Note: the PDK is modified. The flow below ran on ASAP7 with modified .lib files, in which the cells' delays, pin capacitances and power were randomly rescaled. The results are therefore not those of the original ASAP7. The other PDK files (.lef, .gds, wire RC) are unchanged.

## config.mk

```make
export PLATFORM = asap7
export DESIGN_NAME = sd_spi_cmd_engine
export DESIGN_NICKNAME = d
export VERILOG_FILES = /design/src/rtl/sd_pkg.sv /design/src/rtl/sd_crc7.sv /design/src/rtl/sd_spi_cmd_engine.sv
export SDC_FILE = /design/constraint.sdc
export NUM_CORES = 1
export LEC_CHECK = 0
export BC_NLDM_LIB_FILES = /design/modified/asap7sc7p5t_AO_RVT_FF_nldm_211120.lib /design/modified/asap7sc7p5t_INVBUF_RVT_FF_nldm_220122.lib /design/modified/asap7sc7p5t_OA_RVT_FF_nldm_211120.lib /design/modified/asap7sc7p5t_SIMPLE_RVT_FF_nldm_211120.lib /design/modified/asap7sc7p5t_SEQ_RVT_FF_nldm_220123.lib
export BUFFER_PORTS_ARGS = -buffer_cell BUFx4_ASAP7_75t_R
export CAP_MARGIN = 20
export CORE_MARGIN = 1
export CORE_UTILIZATION = 64
export CORNER = BC
export DETAILED_ROUTE_END_ITERATION = 8
export GPL_TIMING_DRIVEN = 0
export PLACE_DENSITY = 0.87
export SYNTH_ARGS = -nofsm -noshare
export SYNTH_HDL_FRONTEND = slang
export SYNTH_SLANG_ARGS = --single-unit
```

## constraint.sdc

```tcl
# times in ps, capacitances in fF
create_clock -name clk -period 450 [get_ports clk]
set_clock_uncertainty 5 [all_clocks]
set_input_delay 45 -clock clk [delete_from_list [all_inputs] [get_ports clk]]
set_output_delay 45 -clock clk [all_outputs]
set_load 10 [all_outputs]
```

## src/rtl/sd_pkg.sv

```systemverilog
`default_nettype none
//------------------------------------------------------------------------------
// sd_pkg - shared encodings for the SPI-mode SD command engine (rev 1.0)
//------------------------------------------------------------------------------
package sd_pkg;

  localparam logic [1:0] RESP_R1      = 2'd0;
  localparam logic [1:0] RESP_R1_EXT  = 2'd1;
  localparam logic [1:0] RESP_R1_DATA = 2'd2;
  localparam logic [1:0] RESP_RSVD    = 2'd3;

  localparam logic [7:0] DATA_TOKEN = 8'hFE;
  localparam logic [1:0] START_BITS = 2'b01;
  localparam logic       END_BIT    = 1'b1;

  typedef enum logic [3:0] {
    IDLE,
    SEND,
    WAIT_R1,
    RX_R1,
    RX_EXT,
    WAIT_TOKEN,
    RX_DATA,
    RX_CRC,
    TRAIL
  } state_t;

endpackage
`default_nettype wire

```

## src/rtl/sd_crc7.sv

```systemverilog
`default_nettype none
//------------------------------------------------------------------------------
// sd_crc7 - serial CRC7 (x^7 + x^3 + 1), MSB-first input (rev 1.0)
//------------------------------------------------------------------------------
module sd_crc7 (
  input  logic       clk,
  input  logic       rst_n,
  input  logic       clear,
  input  logic       enable,
  input  logic       din,
  output logic [6:0] crc
);

  logic fb;
  assign fb = din ^ crc[6];

  always_ff @(posedge clk or negedge rst_n) begin
    if (!rst_n) begin
      crc <= 7'h00;
    end else if (clear) begin
      crc <= 7'h00;
    end else if (enable) begin
      crc <= {crc[5:0], 1'b0} ^ {3'b000, fb, 2'b00, fb};
    end
  end

endmodule
`default_nettype wire

```

## src/rtl/sd_spi_cmd_engine.sv

```systemverilog
`default_nettype none
//------------------------------------------------------------------------------
// sd_spi_cmd_engine - SPI-mode SD command/response engine (rev 1.0)
//------------------------------------------------------------------------------
module sd_spi_cmd_engine
  import sd_pkg::*;
#(
  parameter int CLK_DIV     = 4,
  parameter int NCR_MAX     = 64,
  parameter int TOKEN_MAX   = 8192,
  parameter int BLOCK_BYTES = 512
) (
  input  logic        clk,
  input  logic        rst_n,
  input  logic        cmd_valid,
  output logic        cmd_ready,
  input  logic [5:0]  cmd_index,
  input  logic [31:0] cmd_arg,
  input  logic [1:0]  resp_type,
  output logic        resp_valid,
  output logic        resp_timeout,
  output logic [7:0]  resp_r1,
  output logic [31:0] resp_ext,
  output logic        rd_valid,
  output logic [7:0]  rd_data,
  output logic        sd_clk,
  output logic        sd_cs_n,
  output logic        sd_mosi,
  input  logic        sd_miso
);

  localparam int DIV_W  = (CLK_DIV > 1) ? $clog2(CLK_DIV) : 1;
  localparam int BYTE_W = $clog2(BLOCK_BYTES);
  localparam int NCR_W  = $clog2(NCR_MAX) + 1;
  localparam int TOK_W  = $clog2(TOKEN_MAX) + 1;

  state_t            state, state_next;
  logic [DIV_W-1:0]  div_cnt;
  logic [5:0]        bit_cnt;
  logic [BYTE_W-1:0] byte_cnt;
  logic [NCR_W-1:0]  ncr_cnt;
  logic [TOK_W-1:0]  tok_cnt;
  logic [39:0]       hdr;
  logic [1:0]        rtype;
  logic [7:0]        window;
  logic [6:0]        data_sh;
  logic              miso_meta, miso_s;
  logic [6:0]        crc;

  logic        tick, rise, fall, accept;
  logic [47:0] frame;
  logic [7:0]  r1_full, window_next;
  logic        r1_ok, token_hit, ncr_expired, tok_expired, last_byte;

  assign tick        = (state != IDLE) && (div_cnt == DIV_W'(CLK_DIV - 1));
  assign rise        = tick & ~sd_clk;
  assign fall        = tick & sd_clk;
  assign accept      = cmd_valid & cmd_ready;
  assign frame       = {hdr, crc, END_BIT};
  assign r1_full     = {resp_r1[6:0], miso_s};
  assign window_next = {window[6:0], miso_s};
  assign r1_ok       = (r1_full == 8'h00) || (r1_full == 8'h01);
  assign token_hit   = (window_next == DATA_TOKEN);
  assign ncr_expired = (ncr_cnt == NCR_W'(NCR_MAX - 1));
  assign tok_expired = (tok_cnt == TOK_W'(TOKEN_MAX - 1));
  assign last_byte   = (byte_cnt == BYTE_W'(BLOCK_BYTES - 1));

  // CRC follows the bits actually driven, so it is complete before bit 40 leaves
  sd_crc7 u_crc7 (
    .clk    (clk),
    .rst_n  (rst_n),
    .clear  (accept),
    .enable (rise && (state == SEND) && (bit_cnt < 6'd40)),
    .din    (sd_mosi),
    .crc    (crc)
  );

  always_ff @(posedge clk or negedge rst_n) begin
    if (!rst_n) begin
      miso_meta <= 1'b1;
      miso_s    <= 1'b1;
      div_cnt   <= '0;
      state     <= IDLE;
    end else begin
      miso_meta <= sd_miso;
      miso_s    <= miso_meta;
      div_cnt   <= (state == IDLE || tick) ? '0 : div_cnt + DIV_W'(1);
      state     <= state_next;
    end
  end

  always_comb begin
    state_next = state;
    case (state)
      IDLE:       if (accept) state_next = SEND;
      SEND:       if (fall && bit_cnt == 6'd47) state_next = WAIT_R1;
      WAIT_R1:    if (rise) begin
                    if (!miso_s)          state_next = RX_R1;
                    else if (ncr_expired) state_next = TRAIL;
                  end
      RX_R1:      if (rise && bit_cnt == 6'd7) begin
                    if (rtype == RESP_R1_EXT)                state_next = RX_EXT;
                    else if (rtype == RESP_R1_DATA && r1_ok) state_next = WAIT_TOKEN;
                    else                                     state_next = TRAIL;
                  end
      RX_EXT:     if (rise && bit_cnt == 6'd31) state_next = TRAIL;
      WAIT_TOKEN: if (rise) begin
                    if (token_hit)        state_next = RX_DATA;
                    else if (tok_expired) state_next = TRAIL;
                  end
      RX_DATA:    if (rise && bit_cnt == 6'd7 && last_byte) state_next = RX_CRC;
      RX_CRC:     if (rise && bit_cnt == 6'd15) state_next = TRAIL;
      TRAIL:      if (fall && bit_cnt == 6'd8) state_next = IDLE;
      default:    state_next = IDLE;
    endcase
  end

  always_ff @(posedge clk or negedge rst_n) begin
    if (!rst_n) begin
      cmd_ready    <= 1'b1;
      resp_valid   <= 1'b0;
      resp_timeout <= 1'b0;
      resp_r1      <= 8'hFF;
      resp_ext     <= '0;
      rd_valid     <= 1'b0;
      rd_data      <= '0;
      sd_clk       <= 1'b0;
      sd_cs_n      <= 1'b1;
      sd_mosi      <= 1'b1;
      hdr          <= '0;
      rtype        <= RESP_R1;
      bit_cnt      <= '0;
      byte_cnt     <= '0;
      ncr_cnt      <= '0;
      tok_cnt      <= '0;
      window       <= '0;
      data_sh      <= '0;
    end else begin
      resp_valid <= 1'b0;
      rd_valid   <= 1'b0;
      if (rise)      sd_clk <= 1'b1;
      else if (fall) sd_clk <= 1'b0;
      case (state)
        IDLE: if (accept) begin
          cmd_ready    <= 1'b0;
          sd_cs_n      <= 1'b0;
          sd_mosi      <= START_BITS[1];
          hdr          <= {START_BITS, cmd_index, cmd_arg};
          rtype        <= (resp_type == RESP_RSVD) ? RESP_R1 : resp_type;
          resp_r1      <= 8'hFF;
          resp_ext     <= '0;
          resp_timeout <= 1'b0;
          bit_cnt      <= '0;
          byte_cnt     <= '0;
          ncr_cnt      <= '0;
          tok_cnt      <= '0;
          window       <= '0;
        end
        SEND: if (fall) begin
          if (bit_cnt == 6'd47) begin
            sd_mosi <= 1'b1;
            bit_cnt <= '0;
          end else begin
            sd_mosi <= frame[6'd46 - bit_cnt];
            bit_cnt <= bit_cnt + 6'd1;
          end
        end
        WAIT_R1: if (rise) begin
          if (!miso_s) begin
            resp_r1 <= r1_full;
            bit_cnt <= 6'd1;
          end else if (ncr_expired) begin
            resp_r1      <= 8'hFF;
            resp_timeout <= 1'b1;
            bit_cnt      <= '0;
          end else begin
            ncr_cnt <= ncr_cnt + NCR_W'(1);
          end
        end
        RX_R1: if (rise) begin
          resp_r1 <= r1_full;
          bit_cnt <= (bit_cnt == 6'd7) ? 6'd0 : bit_cnt + 6'd1;
        end
        RX_EXT: if (rise) begin
          resp_ext <= {resp_ext[30:0], miso_s};
          bit_cnt  <= (bit_cnt == 6'd31) ? 6'd0 : bit_cnt + 6'd1;
        end
        WAIT_TOKEN: if (rise) begin
          window <= window_next;
          if (!token_hit) begin
            if (tok_expired) resp_timeout <= 1'b1;
            else             tok_cnt      <= tok_cnt + TOK_W'(1);
          end
        end
        RX_DATA: if (rise) begin
          data_sh <= {data_sh[5:0], miso_s};
          if (bit_cnt == 6'd7) begin
            rd_valid <= 1'b1;
            rd_data  <= {data_sh, miso_s};
            bit_cnt  <= '0;
            byte_cnt <= last_byte ? '0 : byte_cnt + BYTE_W'(1);
          end else begin
            bit_cnt <= bit_cnt + 6'd1;
          end
        end
        RX_CRC: if (rise) begin
          resp_ext[15:0] <= {resp_ext[14:0], miso_s};
          bit_cnt        <= (bit_cnt == 6'd15) ? 6'd0 : bit_cnt + 6'd1;
        end
        TRAIL: begin
          // every entry to TRAIL happens on a rise, so eight rises then one fall
          if (rise) begin
            bit_cnt <= bit_cnt + 6'd1;
          end else if (fall && bit_cnt == 6'd8) begin
            sd_cs_n    <= 1'b1;
            resp_valid <= 1'b1;
            cmd_ready  <= 1'b1;
            bit_cnt    <= '0;
          end
        end
        default: ;
      endcase
    end
  end

endmodule
`default_nettype wire

```

## asap7_excerpts/config.mk

```make
# Excerpt of asap7/config.mk
# The design's config.mk overrides what is set with ?=.
export DONT_USE_CELLS          = *x1p*_ASAP7* *xp*_ASAP7*
export DONT_USE_CELLS          += SDF* ICG*
export IO_PLACER_H             ?= M4
export IO_PLACER_V             ?= M5
export PLACE_DENSITY ?= 0.60
export MIN_ROUTING_LAYER       ?= M2
export MIN_CLK_ROUTING_LAYER   ?= M4
export MAX_ROUTING_LAYER       ?= M7
```

## asap7_excerpts/tech.lef

```lef
# Excerpt of asap7/lef/asap7_tech_1x_201209.lef
LAYER M1
  TYPE ROUTING ;
  DIRECTION VERTICAL ;
  PITCH 0.036 ;
  WIDTH 0.018 ;
END M1
LAYER M2
  TYPE ROUTING ;
  DIRECTION HORIZONTAL ;
  WIDTH 0.018 ;
  PITCH 0.045 0.036 ;
END M2
LAYER M3
  TYPE ROUTING ;
  DIRECTION VERTICAL ;
  PITCH 0.036 ;
  WIDTH 0.018 ;
END M3
LAYER M4
  TYPE ROUTING ;
  DIRECTION HORIZONTAL ;
  PITCH 0.048 ;
  WIDTH 0.024 ;
END M4
LAYER M5
  TYPE ROUTING ;
  DIRECTION VERTICAL ;
  PITCH 0.048 ;
  WIDTH 0.024 ;
END M5
LAYER M6
  TYPE ROUTING ;
  DIRECTION HORIZONTAL ;
  PITCH 0.064 ;
  WIDTH 0.032 ;
END M6
LAYER M7
  TYPE ROUTING ;
  DIRECTION VERTICAL ;
  PITCH 0.064 ;
  WIDTH 0.032 ;
  TYPE ROUTING ;
  DIRECTION VERTICAL ;
END M7
# Excerpt of asap7/lef/asap7sc7p5t_28_R_1x_220121a.lef
SITE asap7sc7p5t
  CLASS CORE ;
  SIZE 0.054 BY 0.270 ;
END asap7sc7p5t
```

## asap7_excerpts/setRC.tcl

```tcl
# Excerpt of asap7/setRC.tcl
# kohm/um and fF/um, for estimates until the routed wires are extracted.
set_layer_rc -layer M2 -resistance 4.62311E-02 -capacitance 1.84542E-01
set_layer_rc -layer M3 -resistance 3.63251E-02 -capacitance 1.53955E-01
set_layer_rc -layer M4 -resistance 2.03083E-02 -capacitance 1.89434E-01
set_layer_rc -layer M5 -resistance 1.93005E-02 -capacitance 1.71593E-01
set_layer_rc -layer M6 -resistance 1.18619E-02 -capacitance 1.76146E-01
set_layer_rc -layer M7 -resistance 1.25311E-02 -capacitance 1.47030E-01
set_wire_rc -signal -resistance 3.23151E-02 -capacitance 1.73323E-01
set_wire_rc -clock -resistance 5.13971E-02 -capacitance 1.44549E-01
```

## asap7_excerpts/modified/cells.lib

```liberty
/* modified .lib (not the original values) */
/* Excerpt of the modified library that the flow read. Cells: for some kinds of gate, the type with
   the most total area after synthesis (run 1). It also covers part of the worst setup path after
   layout (run 1). Delay tables are given for some arcs of that path, cut to the rows and columns
   near its slews and loads. Of an arc's conditions, only those that set its delay on the path are
   kept. Further tables are examples, with their first few index points only. All files have the
   units and conditions of the first. Everything else is left out. */
/* /design/modified/asap7sc7p5t_AO_RVT_FF_nldm_211120.lib (modified) */
library (asap7sc7p5t_AO_RVT_FF_nldm_211120) {
  delay_model : table_lookup;
  capacitive_load_unit (1,ff);
  leakage_power_unit : "1pW";
  time_unit : "1ps";
  voltage_unit : "1V";
  input_threshold_pct_fall : 50;
  input_threshold_pct_rise : 50;
  nom_voltage : 0.77;
  output_threshold_pct_fall : 50;
  output_threshold_pct_rise : 50;
  slew_lower_threshold_pct_fall : 10;
  slew_lower_threshold_pct_rise : 10;
  slew_upper_threshold_pct_fall : 90;
  slew_upper_threshold_pct_rise : 90;
  lu_table_template (delay_template_7x7_x1) {
    variable_1 : input_net_transition;
    variable_2 : total_output_net_capacitance;
  }
  power_lut_template (power_template_7x7_x1) {
    variable_1 : input_transition_time;
    variable_2 : total_output_net_capacitance;
  }
  cell (AO21x1_ASAP7_75t_R) {
    area : 0.08748;
    leakage_power () {
      value : 113.181;
    }
    pin (Y) {
      direction : output;
      function : "(A1 * A2) + (B)";
      internal_power () {
        related_pin : "B";
        when : "(!A1 * !A2)";
        rise_power (power_template_7x7_x1) {
          index_1 ("5, 10");
          index_2 ("0.72, 1.44");
          values ( \
            "0.20802, 0.217806", \
            "0.198032, 0.206085" \
          );
        }
      }
    }
    pin (A1) {
      direction : input;
      capacitance : 0.75641;
    }
    pin (A2) {
      direction : input;
      capacitance : 0.773691;
    }
    pin (B) {
      direction : input;
      capacitance : 0.774045;
    }
  }
  cell (AO21x2_ASAP7_75t_R) {
    area : 0.10206;
    pin (Y) {
      direction : output;
      function : "(A1 * A2) + (B)";
      timing () {
        related_pin : "A2";
        timing_sense : positive_unate;
        timing_type : combinational;
        cell_rise (delay_template_7x7_x1) {
          index_1 ("10, 20, 40");
          index_2 ("5.76, 11.52");
          values ( \
            "19.6966, 26.3775", \
            "21.8879, 28.5572", \
            "25.1618, 31.8647" \
          );
        }
      }
    }
    pin (A1) {
      direction : input;
      capacitance : 0.755955;
    }
    pin (A2) {
      direction : input;
      capacitance : 0.775381;
    }
    pin (B) {
      direction : input;
      capacitance : 0.775689;
    }
  }
}
/* /design/modified/asap7sc7p5t_INVBUF_RVT_FF_nldm_220122.lib (modified) */
library (asap7sc7p5t_INVBUF_RVT_FF_nldm_211120) {
  lu_table_template (delay_template_7x7_x1) {
    variable_1 : input_net_transition;
    variable_2 : total_output_net_capacitance;
  }
  cell (BUFx2_ASAP7_75t_R) {
    area : 0.0729;
    leakage_power () {
      value : 65.2339;
    }
    pin (Y) {
      direction : output;
      function : "A";
      timing () {
        related_pin : "A";
        timing_sense : positive_unate;
        timing_type : combinational;
        cell_rise (delay_template_7x7_x1) {
          index_1 ("10, 20");
          index_2 ("11.52, 23.04, 46.08");
          values ( \
            "23.1207, 35.4738, 60.0886", \
            "25.3132, 37.675, 62.2868" \
          );
        }
      }
    }
    pin (A) {
      direction : input;
      capacitance : 0.530879;
    }
  }
  cell (INVx1_ASAP7_75t_R) {
    area : 0.04374;
    leakage_power () {
      value : 45.9888;
    }
    pin (Y) {
      direction : output;
      function : "!A";
      timing () {
        related_pin : "A";
        timing_sense : negative_unate;
        timing_type : combinational;
        cell_rise (delay_template_7x7_x1) {
          index_1 ("20, 40");
          index_2 ("2.88, 5.76, 11.52");
          values ( \
            "20.7358, 30.5445, 49.9381", \
            "27.6585, 39.4851, 59.1861" \
          );
        }
      }
    }
    pin (A) {
      direction : input;
      capacitance : 0.635856;
    }
  }
}
/* /design/modified/asap7sc7p5t_OA_RVT_FF_nldm_211120.lib (modified) */
library (asap7sc7p5t_OA_RVT_FF_nldm_211120) {
  lu_table_template (delay_template_7x7_x1) {
    variable_1 : input_net_transition;
    variable_2 : total_output_net_capacitance;
  }
  cell (OA21x2_ASAP7_75t_R) {
    area : 0.10206;
    pin (Y) {
      direction : output;
      function : "(A1 * B) + (A2 * B)";
      timing () {
        related_pin : "B";
        timing_sense : positive_unate;
        timing_type : combinational;
        when : "(A1 * !A2)";
        cell_rise (delay_template_7x7_x1) {
          index_1 ("5, 10, 20");
          index_2 ("1.44, 2.88, 5.76");
          values ( \
            "19.7891, 22.9012, 28.2432", \
            "20.9092, 24.0194, 29.3617", \
            "23.0966, 26.2023, 31.549" \
          );
        }
      }
    }
    pin (A1) {
      direction : input;
      capacitance : 0.704927;
    }
    pin (A2) {
      direction : input;
      capacitance : 0.739279;
    }
    pin (B) {
      direction : input;
      capacitance : 0.725406;
    }
  }
  cell (OAI22x1_ASAP7_75t_R) {
    area : 0.1458;
    leakage_power () {
      value : 103.267;
    }
    pin (Y) {
      direction : output;
      function : "(!A1 * !A2) + (!B1 * !B2)";
      timing () {
        related_pin : "A2";
        timing_sense : negative_unate;
        timing_type : combinational;
        when : "(!A1 * B1 * !B2)";
        cell_fall (delay_template_7x7_x1) {
          index_1 ("5, 10, 20");
          index_2 ("0.72, 1.44");
          values ( \
            "8.47758, 10.3192", \
            "10.245, 12.0938", \
            "12.667, 15.0478" \
          );
        }
      }
    }
    pin (A1) {
      direction : input;
      capacitance : 1.36531;
    }
    pin (A2) {
      direction : input;
      capacitance : 1.52212;
    }
    pin (B1) {
      direction : input;
      capacitance : 1.259;
    }
    pin (B2) {
      direction : input;
      capacitance : 1.42416;
    }
  }
}
/* /design/modified/asap7sc7p5t_SIMPLE_RVT_FF_nldm_211120.lib (modified) */
library (asap7sc7p5t_SIMPLE_RVT_FF_nldm_250407) {
  lu_table_template (delay_template_7x7) {
    variable_1 : input_net_transition;
    variable_2 : total_output_net_capacitance;
  }
  power_lut_template (power_template_7x7) {
    variable_1 : input_transition_time;
    variable_2 : total_output_net_capacitance;
  }
  cell (AND3x1_ASAP7_75t_R) {
    area : 0.08748;
    cell_leakage_power : 94.1442;
    leakage_power () {
      value : 94.1442;
    }
    pin (Y) {
      direction : output;
      function : "(A * B * C)";
      internal_power () {
        related_pin : "C";
        rise_power (power_template_7x7) {
          index_1 ("5, 10");
          index_2 ("0.72, 1.44");
          values ( \
            "0.481626, 0.494705", \
            "0.467425, 0.480363" \
          );
        }
      }
    }
    pin (A) {
      direction : input;
      capacitance : 0.542257;
    }
    pin (B) {
      direction : input;
      capacitance : 0.508331;
    }
    pin (C) {
      direction : input;
      capacitance : 0.535696;
    }
  }
  cell (AND4x1_ASAP7_75t_R) {
    area : 0.10206;
    pin (Y) {
      direction : output;
      function : "(A * B * C * D)";
      timing () {
        related_pin : "D";
        timing_sense : positive_unate;
        timing_type : combinational;
        cell_rise (delay_template_7x7) {
          index_1 ("40, 80");
          index_2 ("0.72, 1.44");
          values ( \
            "26.3368, 29.499", \
            "28.6218, 31.8487" \
          );
        }
      }
    }
    pin (A) {
      direction : input;
      capacitance : 0.5458;
    }
    pin (B) {
      direction : input;
      capacitance : 0.509503;
    }
    pin (C) {
      direction : input;
      capacitance : 0.508052;
    }
    pin (D) {
      direction : input;
      capacitance : 0.522946;
    }
  }
  cell (NAND2x1_ASAP7_75t_R) {
    area : 0.08748;
    cell_leakage_power : 63.5298;
    leakage_power () {
      value : 63.5298;
    }
    pin (Y) {
      direction : output;
      function : "(!A) + (!B)";
      timing () {
        related_pin : "A";
        timing_sense : negative_unate;
        timing_type : combinational;
        cell_rise (delay_template_7x7) {
          index_1 ("5, 10");
          index_2 ("0.72, 1.44");
          values ( \
            "6.82435, 8.58634", \
            "8.2667, 10.0392" \
          );
        }
      }
    }
    pin (A) {
      direction : input;
      capacitance : 1.10056;
    }
    pin (B) {
      direction : input;
      capacitance : 1.10216;
    }
  }
  cell (NOR2x1_ASAP7_75t_R) {
    area : 0.08748;
    cell_leakage_power : 36.2396;
    leakage_power () {
      value : 36.2396;
    }
    pin (Y) {
      direction : output;
      function : "(!A * !B)";
      timing () {
        related_pin : "A";
        timing_sense : negative_unate;
        timing_type : combinational;
        cell_rise (delay_template_7x7) {
          index_1 ("5, 10");
          index_2 ("0.72, 1.44, 2.88");
          values ( \
            "6.0407, 7.72253, 11.012", \
            "7.12574, 8.86125, 12.1671" \
          );
        }
      }
    }
    pin (A) {
      direction : input;
      capacitance : 1.15481;
    }
    pin (B) {
      direction : input;
      capacitance : 1.17044;
    }
  }
  cell (OR3x1_ASAP7_75t_R) {
    area : 0.08748;
    cell_leakage_power : 66.9822;
    leakage_power () {
      value : 66.9822;
    }
    pin (Y) {
      direction : output;
      function : "(A) + (B) + (C)";
      timing () {
        related_pin : "A";
        timing_sense : positive_unate;
        timing_type : combinational;
        cell_rise (delay_template_7x7) {
          index_1 ("5, 10, 20");
          index_2 ("0.72, 1.44, 2.88");
          values ( \
            "7.88857, 9.53222, 12.613", \
            "8.99984, 10.6456, 13.7323", \
            "10.5177, 12.1872, 15.3161" \
          );
        }
      }
    }
    pin (A) {
      direction : input;
      capacitance : 0.594862;
    }
    pin (B) {
      direction : input;
      capacitance : 0.558;
    }
    pin (C) {
      direction : input;
      capacitance : 0.588104;
    }
  }
  cell (TIEHIx1_ASAP7_75t_R) {
    area : 0.04374;
    cell_leakage_power : 1.27132;
    leakage_power () {
      value : 1.27132;
    }
    pin (H) {
      direction : output;
      function : "1";
    }
  }
  cell (XNOR2x2_ASAP7_75t_R) {
    area : 0.16038;
    cell_leakage_power : 131.21;
    leakage_power () {
      value : 131.21;
    }
    pin (Y) {
      direction : output;
      function : "(A * B) + (!A * !B)";
      timing () {
        related_pin : "A";
        timing_sense : non_unate;
        timing_type : combinational;
        cell_rise (delay_template_7x7) {
          index_1 ("5, 10, 20");
          index_2 ("1.44, 2.88, 5.76");
          values ( \
            "18.8691, 20.9325, 24.6369", \
            "19.9205, 21.9888, 25.6895", \
            "21.7607, 23.8263, 27.5366" \
          );
        }
      }
    }
    pin (A) {
      direction : input;
      capacitance : 1.12553;
    }
    pin (B) {
      direction : input;
      capacitance : 1.05491;
    }
  }
}
/* /design/modified/asap7sc7p5t_SEQ_RVT_FF_nldm_220123.lib (modified) */
library (asap7sc7p5t_SEQ_RVT_FF_nldm_220123) {
  lu_table_template (delay_template_7x7) {
    variable_1 : input_net_transition;
    variable_2 : total_output_net_capacitance;
  }
  power_lut_template (passive_power_template_7x1) {
    variable_1 : input_transition_time;
  }
  cell (DFFASRHQNx1_ASAP7_75t_R) {
    area : 0.37908;
    leakage_power () {
      value : 143.003;
    }
    pin (QN) {
      direction : output;
      function : "IQN";
      timing () {
        related_pin : "CLK";
        timing_sense : non_unate;
        timing_type : rising_edge;
        cell_fall (delay_template_7x7) {
          index_1 ("5, 10, 20");
          index_2 ("1.44, 2.88, 5.76");
          values ( \
            "35.5878, 41.1458, 49.6231", \
            "36.9406, 42.4992, 50.9739", \
            "39.401, 44.9672, 53.4424" \
          );
        }
      }
    }
    pin (CLK) {
      direction : input;
      capacitance : 0.533341;
      internal_power () {
        when : "(!D * !RESETN * !SETN * !QN)";
        rise_power (passive_power_template_7x1) {
          index_1 ("5, 10, 20");
          values ( \
            "0.377985, 0.372516, 0.367218" \
          );
        }
      }
    }
    pin (D) {
      direction : input;
      capacitance : 0.660835;
    }
    pin (RESETN) {
      direction : input;
      capacitance : 0.851084;
    }
    pin (SETN) {
      direction : input;
      capacitance : 1.23433;
    }
    ff (IQN,IQNN) {
      clear : "!SETN";
      clocked_on : "CLK";
      next_state : "!D";
      preset : "!RESETN";
    }
  }
}
```

The following results are with the modified .lib, not the original.
== Yosys cells after proc, flatten, opt, wreduce, memory -nomap -nowiden ==
Cells that the tools add are included.

* Bits in writable memories: 0
* Word-level logic and storage cells: 216
* ROM bits: 0
* Register bits: 160
* Bits in latches: 0
* Memories kept: 0
* Output and inout port bits: 55
* Input port bits: 44

* Mux-type cells: 88
* Magnitude comparators: 2
* Divide/modulo/power cells: 0
* Reduce and logical (&&, ||, !) cells: 43
* Equality and inequality tests: 48
* $mul: 0
* $add $sub $neg: 6
* Bitwise operators: 6
* Shift operators: 0

{| class="wikitable"
|+ Operator list
! operator !! number
|-
| two-way mux 6 bit || 14
|-
| two-way mux 32 bit || 2
|-
| two-way mux 4 bit || 15
|-
| two-way mux 14 bit || 4
|-
| two-way mux 7 bit || 8
|-
| case mux 16 bit (3 select lines) || 1
|-
| != test 2 bit, second input constant || 21
|-
| case mux 6 bit (7 select lines) || 1
|-
| two-way mux 8 bit || 5
|-
| two-way mux 9 bit || 4
|-
| case mux 4 bit (9 select lines) || 1
|-
| case mux 16 bit (2 select lines) || 1
|-
| case mux 14 bit (2 select lines) || 1
|-
| case mux 7 bit (2 select lines) || 2
|-
| case mux 8 bit (3 select lines) || 1
|-
| two-way mux 1 bit || 20
|-
| case mux 9 bit (2 select lines) || 1
|-
| == test 4 x 3 -> 1 bit, second input constant || 4
|-
| two-way mux 16 bit || 1
|-
| nonzero test 2 bit || 8
|-
| AND reduction 5 bit || 3
|-
| adder 14 x 1 -> 14 bit, second input constant || 1
|-
| == test 14 x 13 -> 1 bit, second input constant || 1
|-
| == test 6 x 4 -> 1 bit, second input constant || 2
|-
| 43 further kinds || 71
|}

== Logic depth before layout (Yosys ltp) ==
Gate-level depths: netlist (run 1).

* Word-level depth: 7
* Mapped depth: 10
* Mapped depth without buffers: 6

== Cells and area by module ==
From an unflattened synthesis (run 1), not the netlist that was laid out.

* Cells, all modules: 868
* Area, all modules: 124.309 µm²

{| class="wikitable"
|+ By module, submodules not included
! module !! cells each !! times used !! area an instance (µm²)
|-
| sd_spi_cmd_engine || 831 || 1 || 118.754
|-
| sd_crc7 || 37 || 1 || 5.555
|}

== Worst setup path after synthesis (run 1) ==
Ideal clock, no wire load.

* Kind: register -> register
* Start: register, netlist name sd_cs_n
* End: register tok_cnt[9]
* Library setup time: 6.9 ps
* Data required time: 438.1 ps
* Setup slack: 208.0 ps
* Data arrival time: 230.1 ps
* Cell stages (with the launch flop): 10
* Path buffers: 3
* Cells stage by stage: DFFASRHQNx1 -> BUFx2 -> INVx1 -> AND3x1 -> BUFx3 -> AO21x2 -> AND3x2 -> BUFx6f -> OA21x2 -> OAI22x1

{| class="wikitable"
|+ RTL lines
! item !! line !! text
|-
| end signal: assignment || sd_spi_cmd_engine.sv:192 || <nowiki>else tok_cnt <= tok_cnt + TOK_W'(1);</nowiki>
|-
| end: declaration || sd_spi_cmd_engine.sv:42 || <nowiki>logic [TOK_W-1:0] tok_cnt;</nowiki>
|}

== Final worst setup path (run 1) ==
* Start: register state[2]
* End: register tok_cnt[9]

* Cells in the longest elaborated chain, start to end: 5
* Elaborated cells on any way between the ends: 12

{| class="wikitable"
|+ RTL lines
! item !! line !! text
|-
| start: declaration || sd_spi_cmd_engine.sv:37 || <nowiki>state_t state, state_next;</nowiki>
|-
| start signal: assignment || sd_spi_cmd_engine.sv:88 || <nowiki>state <= state_next;</nowiki>
|-
| nonzero test 4 bit || sd_spi_cmd_engine.sv:55 || <nowiki>assign tick = (state != IDLE) && (div_cnt == DIV_W'(CLK_DIV - 1));</nowiki>
|-
| logical AND 1 bit || sd_spi_cmd_engine.sv:55 ||
|-
| bitwise AND 1 bit || sd_spi_cmd_engine.sv:56 || <nowiki>assign rise = tick & ~sd_clk;</nowiki>
|-
| != test 2 bit (no source line) || -- ||
|-
| AND reduction 5 bit (no source line) || -- ||
|}

Parallel ways exist; a longest one is shown, timed or not.
A chain may end at the register's enable or synchronous reset.

== The excerpt's cells in the synthesized netlist (run 1) ==
{| class="wikitable"
|+ Instances and area
! cell !! number !! area of all instances (µm²)
|-
| DFFASRHQNx1 || 160 || 60.653
|-
| AO21x1 || 105 || 9.185
|-
| AND3x1 || 58 || 5.074
|-
| INVx1 || 104 || 4.549
|-
| NOR2x1 || 51 || 4.461
|-
| OAI22x1 || 30 || 4.374
|-
| NAND2x1 || 44 || 3.849
|-
| OA21x2 || 37 || 3.776
|-
| BUFx2 || 50 || 3.645
|-
| OR3x1 || 24 || 2.100
|-
| AND4x1 || 19 || 1.939
|-
| XNOR2x2 || 11 || 1.764
|-
| AO21x2 || 1 || 0.102
|-
| TIEHIx1 || 1 || 0.044
|-
| other types (28) || 180 || 21.272
|-
| all cells || 875 || 126.788
|}

== Slew, load and delay along the final worst setup path (run 1) ==
Loads are pin plus wire capacitance. Wire resistance can move a delay away from a plain table lookup.

* Kind: register -> register
* Launch clock arrival: 49.3 ps

{| class="wikitable"
|+ Arc by arc
! cell !! arc !! edges !! wire delay to the input (ps) !! input slew (ps) !! fanout !! output load (fF) !! arc delay (ps) !! arrival at the output (ps)
|-
| DFFASRHQNx1 || CLK to QN || rise to fall || 0.0 || 10.3 || 5 || 3.65 || 44.7 || 94.0
|-
| INVx1 || A to Y || fall to rise || 0.3 || 27.8 || 8 || 6.29 || 35.6 || 129.8
|-
| AND4x1 || D to Y || rise to rise || 0.4 || 55.4 || 1 || 0.74 || 27.3 || 157.6
|-
| BUFx2 || A to Y || rise to rise || 0.1 || 11.6 || 8 || 11.57 || 21.9 || 179.5
|-
| AO21x2 || A2 to Y || rise to rise || 2.5 || 33.3 || 9 || 5.96 || 23.6 || 205.6
|-
| AND3x2 || B to Y || rise to rise || 1.2 || 20.1 || 4 || 3.95 || 30.0 || 236.8
|-
| BUFx6f || A to Y || rise to rise || 0.4 || 19.7 || 10 || 11.21 || 15.3 || 252.5
|-
| OA21x2 || B to Y || rise to rise || 1.4 || 13.5 || 1 || 1.60 || 22.0 || 275.9
|-
| OAI22x1 || A2 to Y || rise to fall || 0.1 || 11.5 || 1 || 1.10 || 11.6 || 287.6
|}

* Data arrival time: 287.7 ps
* Data required time: 487.8 ps
* Setup slack: 200.0 ps

The following results are with the modified .lib, not the original.
==> impl_metrics.tcl, run 1 <==
set metrics [dict create \
    status "finished, final reports clean" \
    period_share_pct 55.5 \
    finish.instance_area_um2 154 \
    dpl.hpwl_um 1750 \
    gp_congestion 0.565 \
    dr.pass1.iters 4 \
    postRouteAntennaNets 0 \
    use_m4_pct 3.07 \
    hold_class "in2reg" \
    cts.clk_slew.worst_paths_ps 13 \
    clock_latency_ps 51 \
    power.leakage_uw 0.0928 \
    num_vias 9322 \
    cts.sinks 160 \
    fill_cells 922 \
    critPathMaxFanout 10 \
    synthArstFlopShare_pct 100 \
    area_growth_syn_to_layout_pct 21.8 \
    slew_headroom_pct 35.6 \
    cts_tree "done" \
    grtUsagem2_pct 28.0 \
    hold_viol_final 0 \
    reg2reg_slack_ps 200 \
    totalWireLength_um 2450 \
    synthCells 875 \
    reg2reg_to "tok_cnt[9]$_DFFE_PN0P_" \
    vdd.ir_drop.worst_mv 3.51 \
    clock.fmax_ghz 4.00 \
    fin_crit_ps 250 \
    setup_viol 0 \
    synth_area_um2 127 \
    die_h_um 16.1 \
    drc_errors 0 \
    place_area_um2 147 \
    grt.total_usage_pct 11.5 \
    setup_tns_ps 0 \
    fp.dieArea_um2 258 \
    r2r-start "state[2]$_DFFE_PN0P_" \
    start_util_pct 65.6 \
    synth_top_cell_area_share_pct 47.8 \
    drive_gt1_share_pct 26.1 \
    wl_per_cell_um 1.93 \
    io_buffers 98 \
    dieWidth_um 16.1 \
    root_buffer "BUFx4" \
    critPathLaunchType "register" \
    grt_pass1_wl_um 3980 \
    cap_violations 0 \
    grtUsagem3_pct 22.9 \
    drv_slew 0 \
    rr_worst_depth 8 \
    grt.busiest_layer "M2" \
    row_count 51 \
    hold_start "cmd_index[4]" \
    yosysMostFrequentCell "DFFASRHQNx1" \
    critPathKind "reg2reg" \
    final_nets 1199 \
    ys_warn_count 1 \
    n_antenna_cell 0 \
    grt_max_degree 82 \
    syn_avg_cell_area_um2 0.145 \
    cts_setup_buffers 0 \
    end_kind "register" \
    synthDistinctLibCells 42 \
    cts_max_level 4 \
    pwr_density_cell_nw_per_um2 6880 \
    clk_path_buf_depth 2 \
    holdPathEnd "hdr[36]$_DFFE_PN0P_" \
    rsz0062_at_grt "no" \
    yosysSeqAreaShare_pct 47.8 \
    grt_overflow 0 \
    io_pins 99 \
    worstPathRequired_ps 488 \
    worst_pin_slew_ps 206 \
    yosys.area.top_type "DFFASRHQNx1" \
    netlist_top_cells_count "DFFASRHQNx1, AO21x1, INVx1" \
    synth_area_leaders "DFFASRHQNx1, AO21x1, AND3x1" \
    synth-seq-cells 160 \
    synthFlopType "DFFASRHQNx1" \
    critPathArrivalTime_ps 288 \
    cts_made_buffers 17 \
    drt_iter0_markers 231 \
    whs_path_depth 2 \
    core_area_um2 193 \
    via_per_inst 7.34 \
    grt_pass1_vias 8268 \
]
==> per-layer routing <==
layer  up-vias  routed length [um]
M7           -                   0
M5           0                  61
M1        3426                   -
M6           0                   0
M3         768                1230
M2        5060                 837
M4          68                 318
==> worst max path at each step <==
stage | from | cells after the start | to | slack [ps]
3_3_place_gp | state[2]$_DFFE_PN0P_ | 8 | tok_cnt[9]$_DFFE_PN0P_ | 208
3_5_place_dp | state[2]$_DFFE_PN0P_ | 8 | tok_cnt[9]$_DFFE_PN0P_ | 206
2_1_floorplan | sd_cs_n$_DFFE_PN1P_ | 9 | tok_cnt[9]$_DFFE_PN0P_ | 208
6_report | state[2]$_DFFE_PN0P_ | 8 | tok_cnt[9]$_DFFE_PN0P_ | 200
4_1_cts | state[2]$_DFFE_PN0P_ | 8 | tok_cnt[9]$_DFFE_PN0P_ | 204
5_1_grt | state[2]$_DFFE_PN0P_ | 8 | tok_cnt[9]$_DFFE_PN0P_ | 194
==> registers in the layout, indices dropped and copies added (netlist names), 2 cells and up <==
register and count:
resp_ext 32, div_cnt 2, bit_cnt 6, window 7
state 4, rtype 2, u_crc7.crc 7, hdr 39
data_sh 7, resp_r1 8, rd_data 8, tok_cnt 14
ncr_cnt 7, byte_cnt 9
==> metrics by stage <==
step | worst slack (ps) | utilization, % | std cells | power [uW] | hold WS [ps]
floorplan | 208 | - | 1034 | 462 | 17.3
global placement | 208 | 75.9 | 1234 | 491 | 25.7
detailed placement | 206 | 76.1 | 1235 | 491 | 25.9
CTS | 204 | 79.8 | 1268 | 1060 | 1.30
global route | 194 | 79.9 | 1270 | 1080 | 0.268
finish | 200 | 79.9 | 1270 | 1060 | 3.02
==> layout make-up <==
class	count	area, um2	share of cell area (%)
Sequential cell	160	60.7	39.3
Multi-Input combinational cell	543	56.2	36.4
Timing Repair Buffer	102	10.5	6.82
Tie cell	160	7.00	4.53
Buffer	63	5.10	3.30
Inverter	108	4.81	3.11
Clock buffer	20	4.13	2.67
Clock inverter	12	3.09	2.00
Tap cell	102	2.97	1.93
==> timing repair <==
action,4_1_cts,5_1_grt
hold buffers,1,2
resized for setup,0,0
hold endpoints to repair,1,4
==> worst max-delay path, cell delays in order (launching register included) <==
cell and delay [ps]:
DFFASRHQNx1 45, INVx1 36, AND4x1 27, BUFx2 22, AO21x2 24, AND3x2 30
BUFx6f 15, OA21x2 22, OAI22x1 12
==> power breakdown <==
part / leakage, uW / internal (uW) / switching, uW
registers: 0.0140 / 436 / 0.656
clock network: 0.00466 / 332 / 247
logic: 0.0741 / 17.4 / 28.7
==> cells in the final DEF, fill, tap and decap left out, types with 3 or more instances in the layout <==
master and count:
CKINVDCx5p33 3, NOR3x1 6, NAND2x1 44, AND4x1 19, OAI22x1 30, BUFx6f 5, AND3x1 58, BUFx16f 3
INVx1 104, OA21x2 37, BUFx3 7, DFFASRHQNx1 160, AOI21x1 27, OAI21x1 24, OR5x1 6, AND2x2 19
AO21x1 105, AND5x1 3, AOI211x1 3, AO32x1 10, OR4x1 20, TIEHIx1 160, BUFx10 16, OR3x1 24
BUFx2 53, CKINVDCx6p67 4, OR2x2 8, INVx2 3, NOR2x1 51, XNOR2x2 11, OA22x2 4, BUFx4 99
OA211x2 15
==> cells by family (layout without fill, tap and decap cells) <==
logic type / Yosys count / count (layout) / share of synthesized area, %
compound gates: 269 / 269 / 23.5
xor+xnor: 11 / 11 / 1.39
buf+inv: 171 / 305 / 7.82
flops: 160 / 160 / 47.8
other cells: 1 / 160 / 0.0345
simple gates: 263 / 263 / 19.5
Power figures use the tool's default switching activity.
==> run 2: changes to the inputs <==
--- a/config.mk
+++ b/config.mk
@@ -5,15 +5,16 @@
 export SDC_FILE = /design/constraint.sdc
 export NUM_CORES = 1
 export LEC_CHECK = 0
+export ABC_AREA = 1
 export BC_NLDM_LIB_FILES = /design/modified/asap7sc7p5t_AO_RVT_FF_nldm_211120.lib /design/modified/asap7sc7p5t_INVBUF_RVT_FF_nldm_220122.lib /design/modified/asap7sc7p5t_OA_RVT_FF_nldm_211120.lib /design/modified/asap7sc7p5t_SIMPLE_RVT_FF_nldm_211120.lib /design/modified/asap7sc7p5t_SEQ_RVT_FF_nldm_220123.lib
 export BUFFER_PORTS_ARGS = -buffer_cell BUFx4_ASAP7_75t_R
 export CAP_MARGIN = 20
 export CORE_MARGIN = 1
-export CORE_UTILIZATION = 64
+export CORE_UTILIZATION = 54
 export CORNER = BC
 export DETAILED_ROUTE_END_ITERATION = 8
 export GPL_TIMING_DRIVEN = 0
-export PLACE_DENSITY = 0.87
+export PLACE_DENSITY = 0.78
 export SYNTH_ARGS = -nofsm -noshare
 export SYNTH_HDL_FRONTEND = slang
 export SYNTH_SLANG_ARGS = --single-unit
==> constraint.sdc (replaced) <==
# times in ps, capacitances in fF
create_clock -name clk -period 200 [get_ports clk]
set_clock_uncertainty 5 [all_clocks]
set_input_delay 20 -clock clk [delete_from_list [all_inputs] [get_ports clk]]
set_output_delay 20 -clock clk [all_outputs]
set_load 10 [all_outputs]
The following results are with the modified .lib, not the original.
==> impl_metrics.tcl, run 2 <==
set metrics [dict create \
    synthCells 964 \
    final_nets 1504 \
    critPathKind "reg2reg" \
    fp.dieArea_um2 311 \
    top_regs "hdr: 39 flops, resp_ext: 32 flops, tok_cnt: 14 flops" \
    fill_cells 1092 \
    dieWidth_um 17.6 \
    cts.sinks 160 \
    critPathArrivalTime_ps 242 \
    yosysSeqAreaShare_pct 45.9 \
    hold_class "in2async" \
    power.leakage_uw 0.110 \
    synthAdderAreaFrac_pct 0 \
    via_per_inst 6.43 \
    cap_violations 0 \
    grt.busiest_layer "M2" \
    cts_made_buffers 17 \
    ys_warn_count 1 \
    largest_register_ffs 39 \
    synth_compound_area_share_pct 17.8 \
    yosys.area_share.simple_pct 27.2 \
    drv_slew 0 \
    critical_path_buf_inv_count 3 \
    synth-seq-cells 160 \
    wl_per_cell_um 1.79 \
    setup_viol 55 \
    worstPathRequired_ps 230 \
    area_growth_syn_to_layout_pct 38.3 \
    crit_chain "NAND2x2, NOR2x2, BUFx3, AND2x4, AO21x2, NAND2x1, INVx2, NAND2x2, BUFx6f, NOR2x2, AOI21x1" \
    synthDistinctLibCells 38 \
    synth-xor-area-share_pct 1.46 \
    drive_gt1_share_pct 35.7 \
    dp_cells 1336 \
    grt_pass1_wl_um 4450 \
    totalWireLength_um 2840 \
    root_buffer "BUFx4" \
    layout_common_cells "DFFASRHQNx1, TIEHIx1, BUFx2, INVx1, NOR2x1" \
    worst_pin_slew_ps 246 \
    setup_ws_ps -12.9 \
    place_area_um2 154 \
    synth_area_leaders "DFFASRHQNx1, NOR2x1, NAND2x1" \
    cts_max_level 4 \
    vdd.ir_drop.worst_mv 7.33 \
    period_share_pct 106 \
    grtUsagem3_pct 23.7 \
    synthFlopType "DFFASRHQNx1" \
    cts.clk_slew.worst_paths_ps 14 \
    row_count 57 \
    dr.pass1.iters 5 \
    cp_slowest_cell "DFFASRHQNx1" \
    start_util_pct 55.1 \
    finalNonFillerCells 1586 \
    n_antenna_cell 0 \
    netlist_top_cells_count "DFFASRHQNx1, INVx1, NOR2x1" \
    top_register "hdr" \
    finish.instance_area_um2 183 \
    core_area_um2 240 \
    pwr_density_cell_nw_per_um2 12300 \
    synth_area_um2 132 \
    grt_max_degree 81 \
    synth_top_cell_area_share_pct 45.9 \
    dp_slack_ps -46.5 \
    grt.total_usage_pct 11.0 \
    yosysMostFrequentCell "DFFASRHQNx1" \
    slowest_delay_ps 47 \
    num_vias 10200 \
    rsz0062_at_grt "yes" \
    syn_avg_cell_area_um2 0.137 \
    grt_overflow 0 \
    critPathLaunchType "register" \
    use_m4_pct 2.14 \
    clock_latency_ps 50 \
    final_core_util_pct 76.1 \
    violations "setup timing" \
    synth_comb_area_leader "simple AND/OR/NAND/NOR gates" \
    critPathMaxFanout 6 \
    clock.fmax_ghz 4.70 \
    path_delay_family "simple AND/OR/NAND/NOR gates" \
    end_kind "register" \
    dpl.hpwl_um 1840 \
    hold_viol_final 0 \
    setup_tns_ps -414 \
    synthArstFlopShare_pct 100 \
    postRouteAntennaNets 0 \
    grtUsagem2_pct 25.4 \
    io_pins 99 \
    status "finished, violations left" \
    gp_congestion 0.573 \
    grt_pass1_vias 9308 \
    yosys.area.top_type "DFFASRHQNx1" \
    io_buffers 98 \
    drt_iter0_markers 186 \
    slew_headroom_pct 23.0 \
    clk_path_buf_depth 2 \
    cts_tree "done" \
    drc_errors 0 \
    fin_crit_ps 213 \
    die_h_um 17.6 \
]
==> run 2: changes by cell type after synthesis, moves of 11 or more <==
cell	change
AND4x1	-14
XOR2x2	+11
BUFx2	-24
AOI21x1	+22
AO22x1	+24
OA211x2	-14
OA21x2	-31
INVx1	+36
NOR2x1	+81
OAI21x1	-16
NAND2x1	+78
OR3x1	-19
OAI22x1	-30
OR4x1	-11
==> run 2: cells by family after synthesis <==
group,after synthesis
simple gates,381
compound gates,219
buf+inv,191
flops,160
xor+xnor,12
other cells,1
==> run 2: power breakdown <==
part	internal [uW]	switching [uW]	total (uW)
clock	629	561	1190
combinational	84.1	86.0	170
sequential	886	1.41	888
==> run 2: per-layer routing <==
| metal | routed length, um | up-vias | share of wire (%) |
|---|---|---|---|
| M1 | - | 3912 | - |
| M2 | 987 | 5560 | 35 |
| M3 | 1520 | 620 | 53 |
| M4 | 251 | 99 | 8.8 |
| M5 | 80 | 0 | 2.8 |
| M6 | 0 | 0 | 0 |
| M7 | 0 | - | 0 |
==> run 2: tightest hold or removal path, cell delays in order <==
cell and delay, ps:
BUFx2 8, BUFx2 9, BUFx2 9, BUFx4 25
==> run 2: what timing repair did <==
item,CTS,global route
endpoints found under the hold margin,90,7
cloned,1,2
hold buffers,107,3
pin swaps,33,30
gates resized for setup,70,52
setup endpoints to repair,139,125
setup buffers,65,41
==> run 2: worst paths after layout <==
path / start / endpoint / slack (ps) / depth (start not counted)
setup reg to reg: state[3]$_DFFE_PN0P_ / tok_cnt[4]$_DFFE_PN0P_ / -13 / 11
hold / removal: rst_n / resp_ext[26]$_DFFE_PN0P_ / 0.1 / 4
max in group asynchronous: rst_n / miso_s$_DFF_PN1_ / 42 / 5
hold reg to reg: miso_meta$_DFF_PN1_ / miso_s$_DFF_PN1_ / 25 / 1
min in group clk: cmd_arg[13] / hdr[13]$_DFFE_PN0P_ / 3 / 4
setup / recovery: state[3]$_DFFE_PN0P_ / tok_cnt[4]$_DFFE_PN0P_ / -13 / 11
==> run 2: per-stage QoR <==
| stage | hold WS, ps | power, uW |
|---|---|---|
| floorplan | -7.70 | 950 |
| global placement | 19.3 | 1020 |
| finish | 0.144 | 2250 |
| global route | 0.340 | 2290 |
| detailed placement | 19.4 | 1020 |
| CTS | 0.268 | 2250 |
==> run 2: layout make-up <==
| type | count | area, um2 | area share (%) |
|---|---|---|---|
| multi-input combinational | 612 | 64.4 | 35.2 |
| clock buffer | 17 | 3.37 | 1.84 |
| sequential | 160 | 60.7 | 33.2 |
| buffer | 34 | 3.73 | 2.04 |
| inverter | 157 | 7.92 | 4.33 |
| timing repair buffer | 318 | 29.3 | 16.0 |
| clock inverter | 14 | 3.19 | 1.75 |
| tap | 114 | 3.32 | 1.82 |
| tie | 160 | 7.00 | 3.83 |
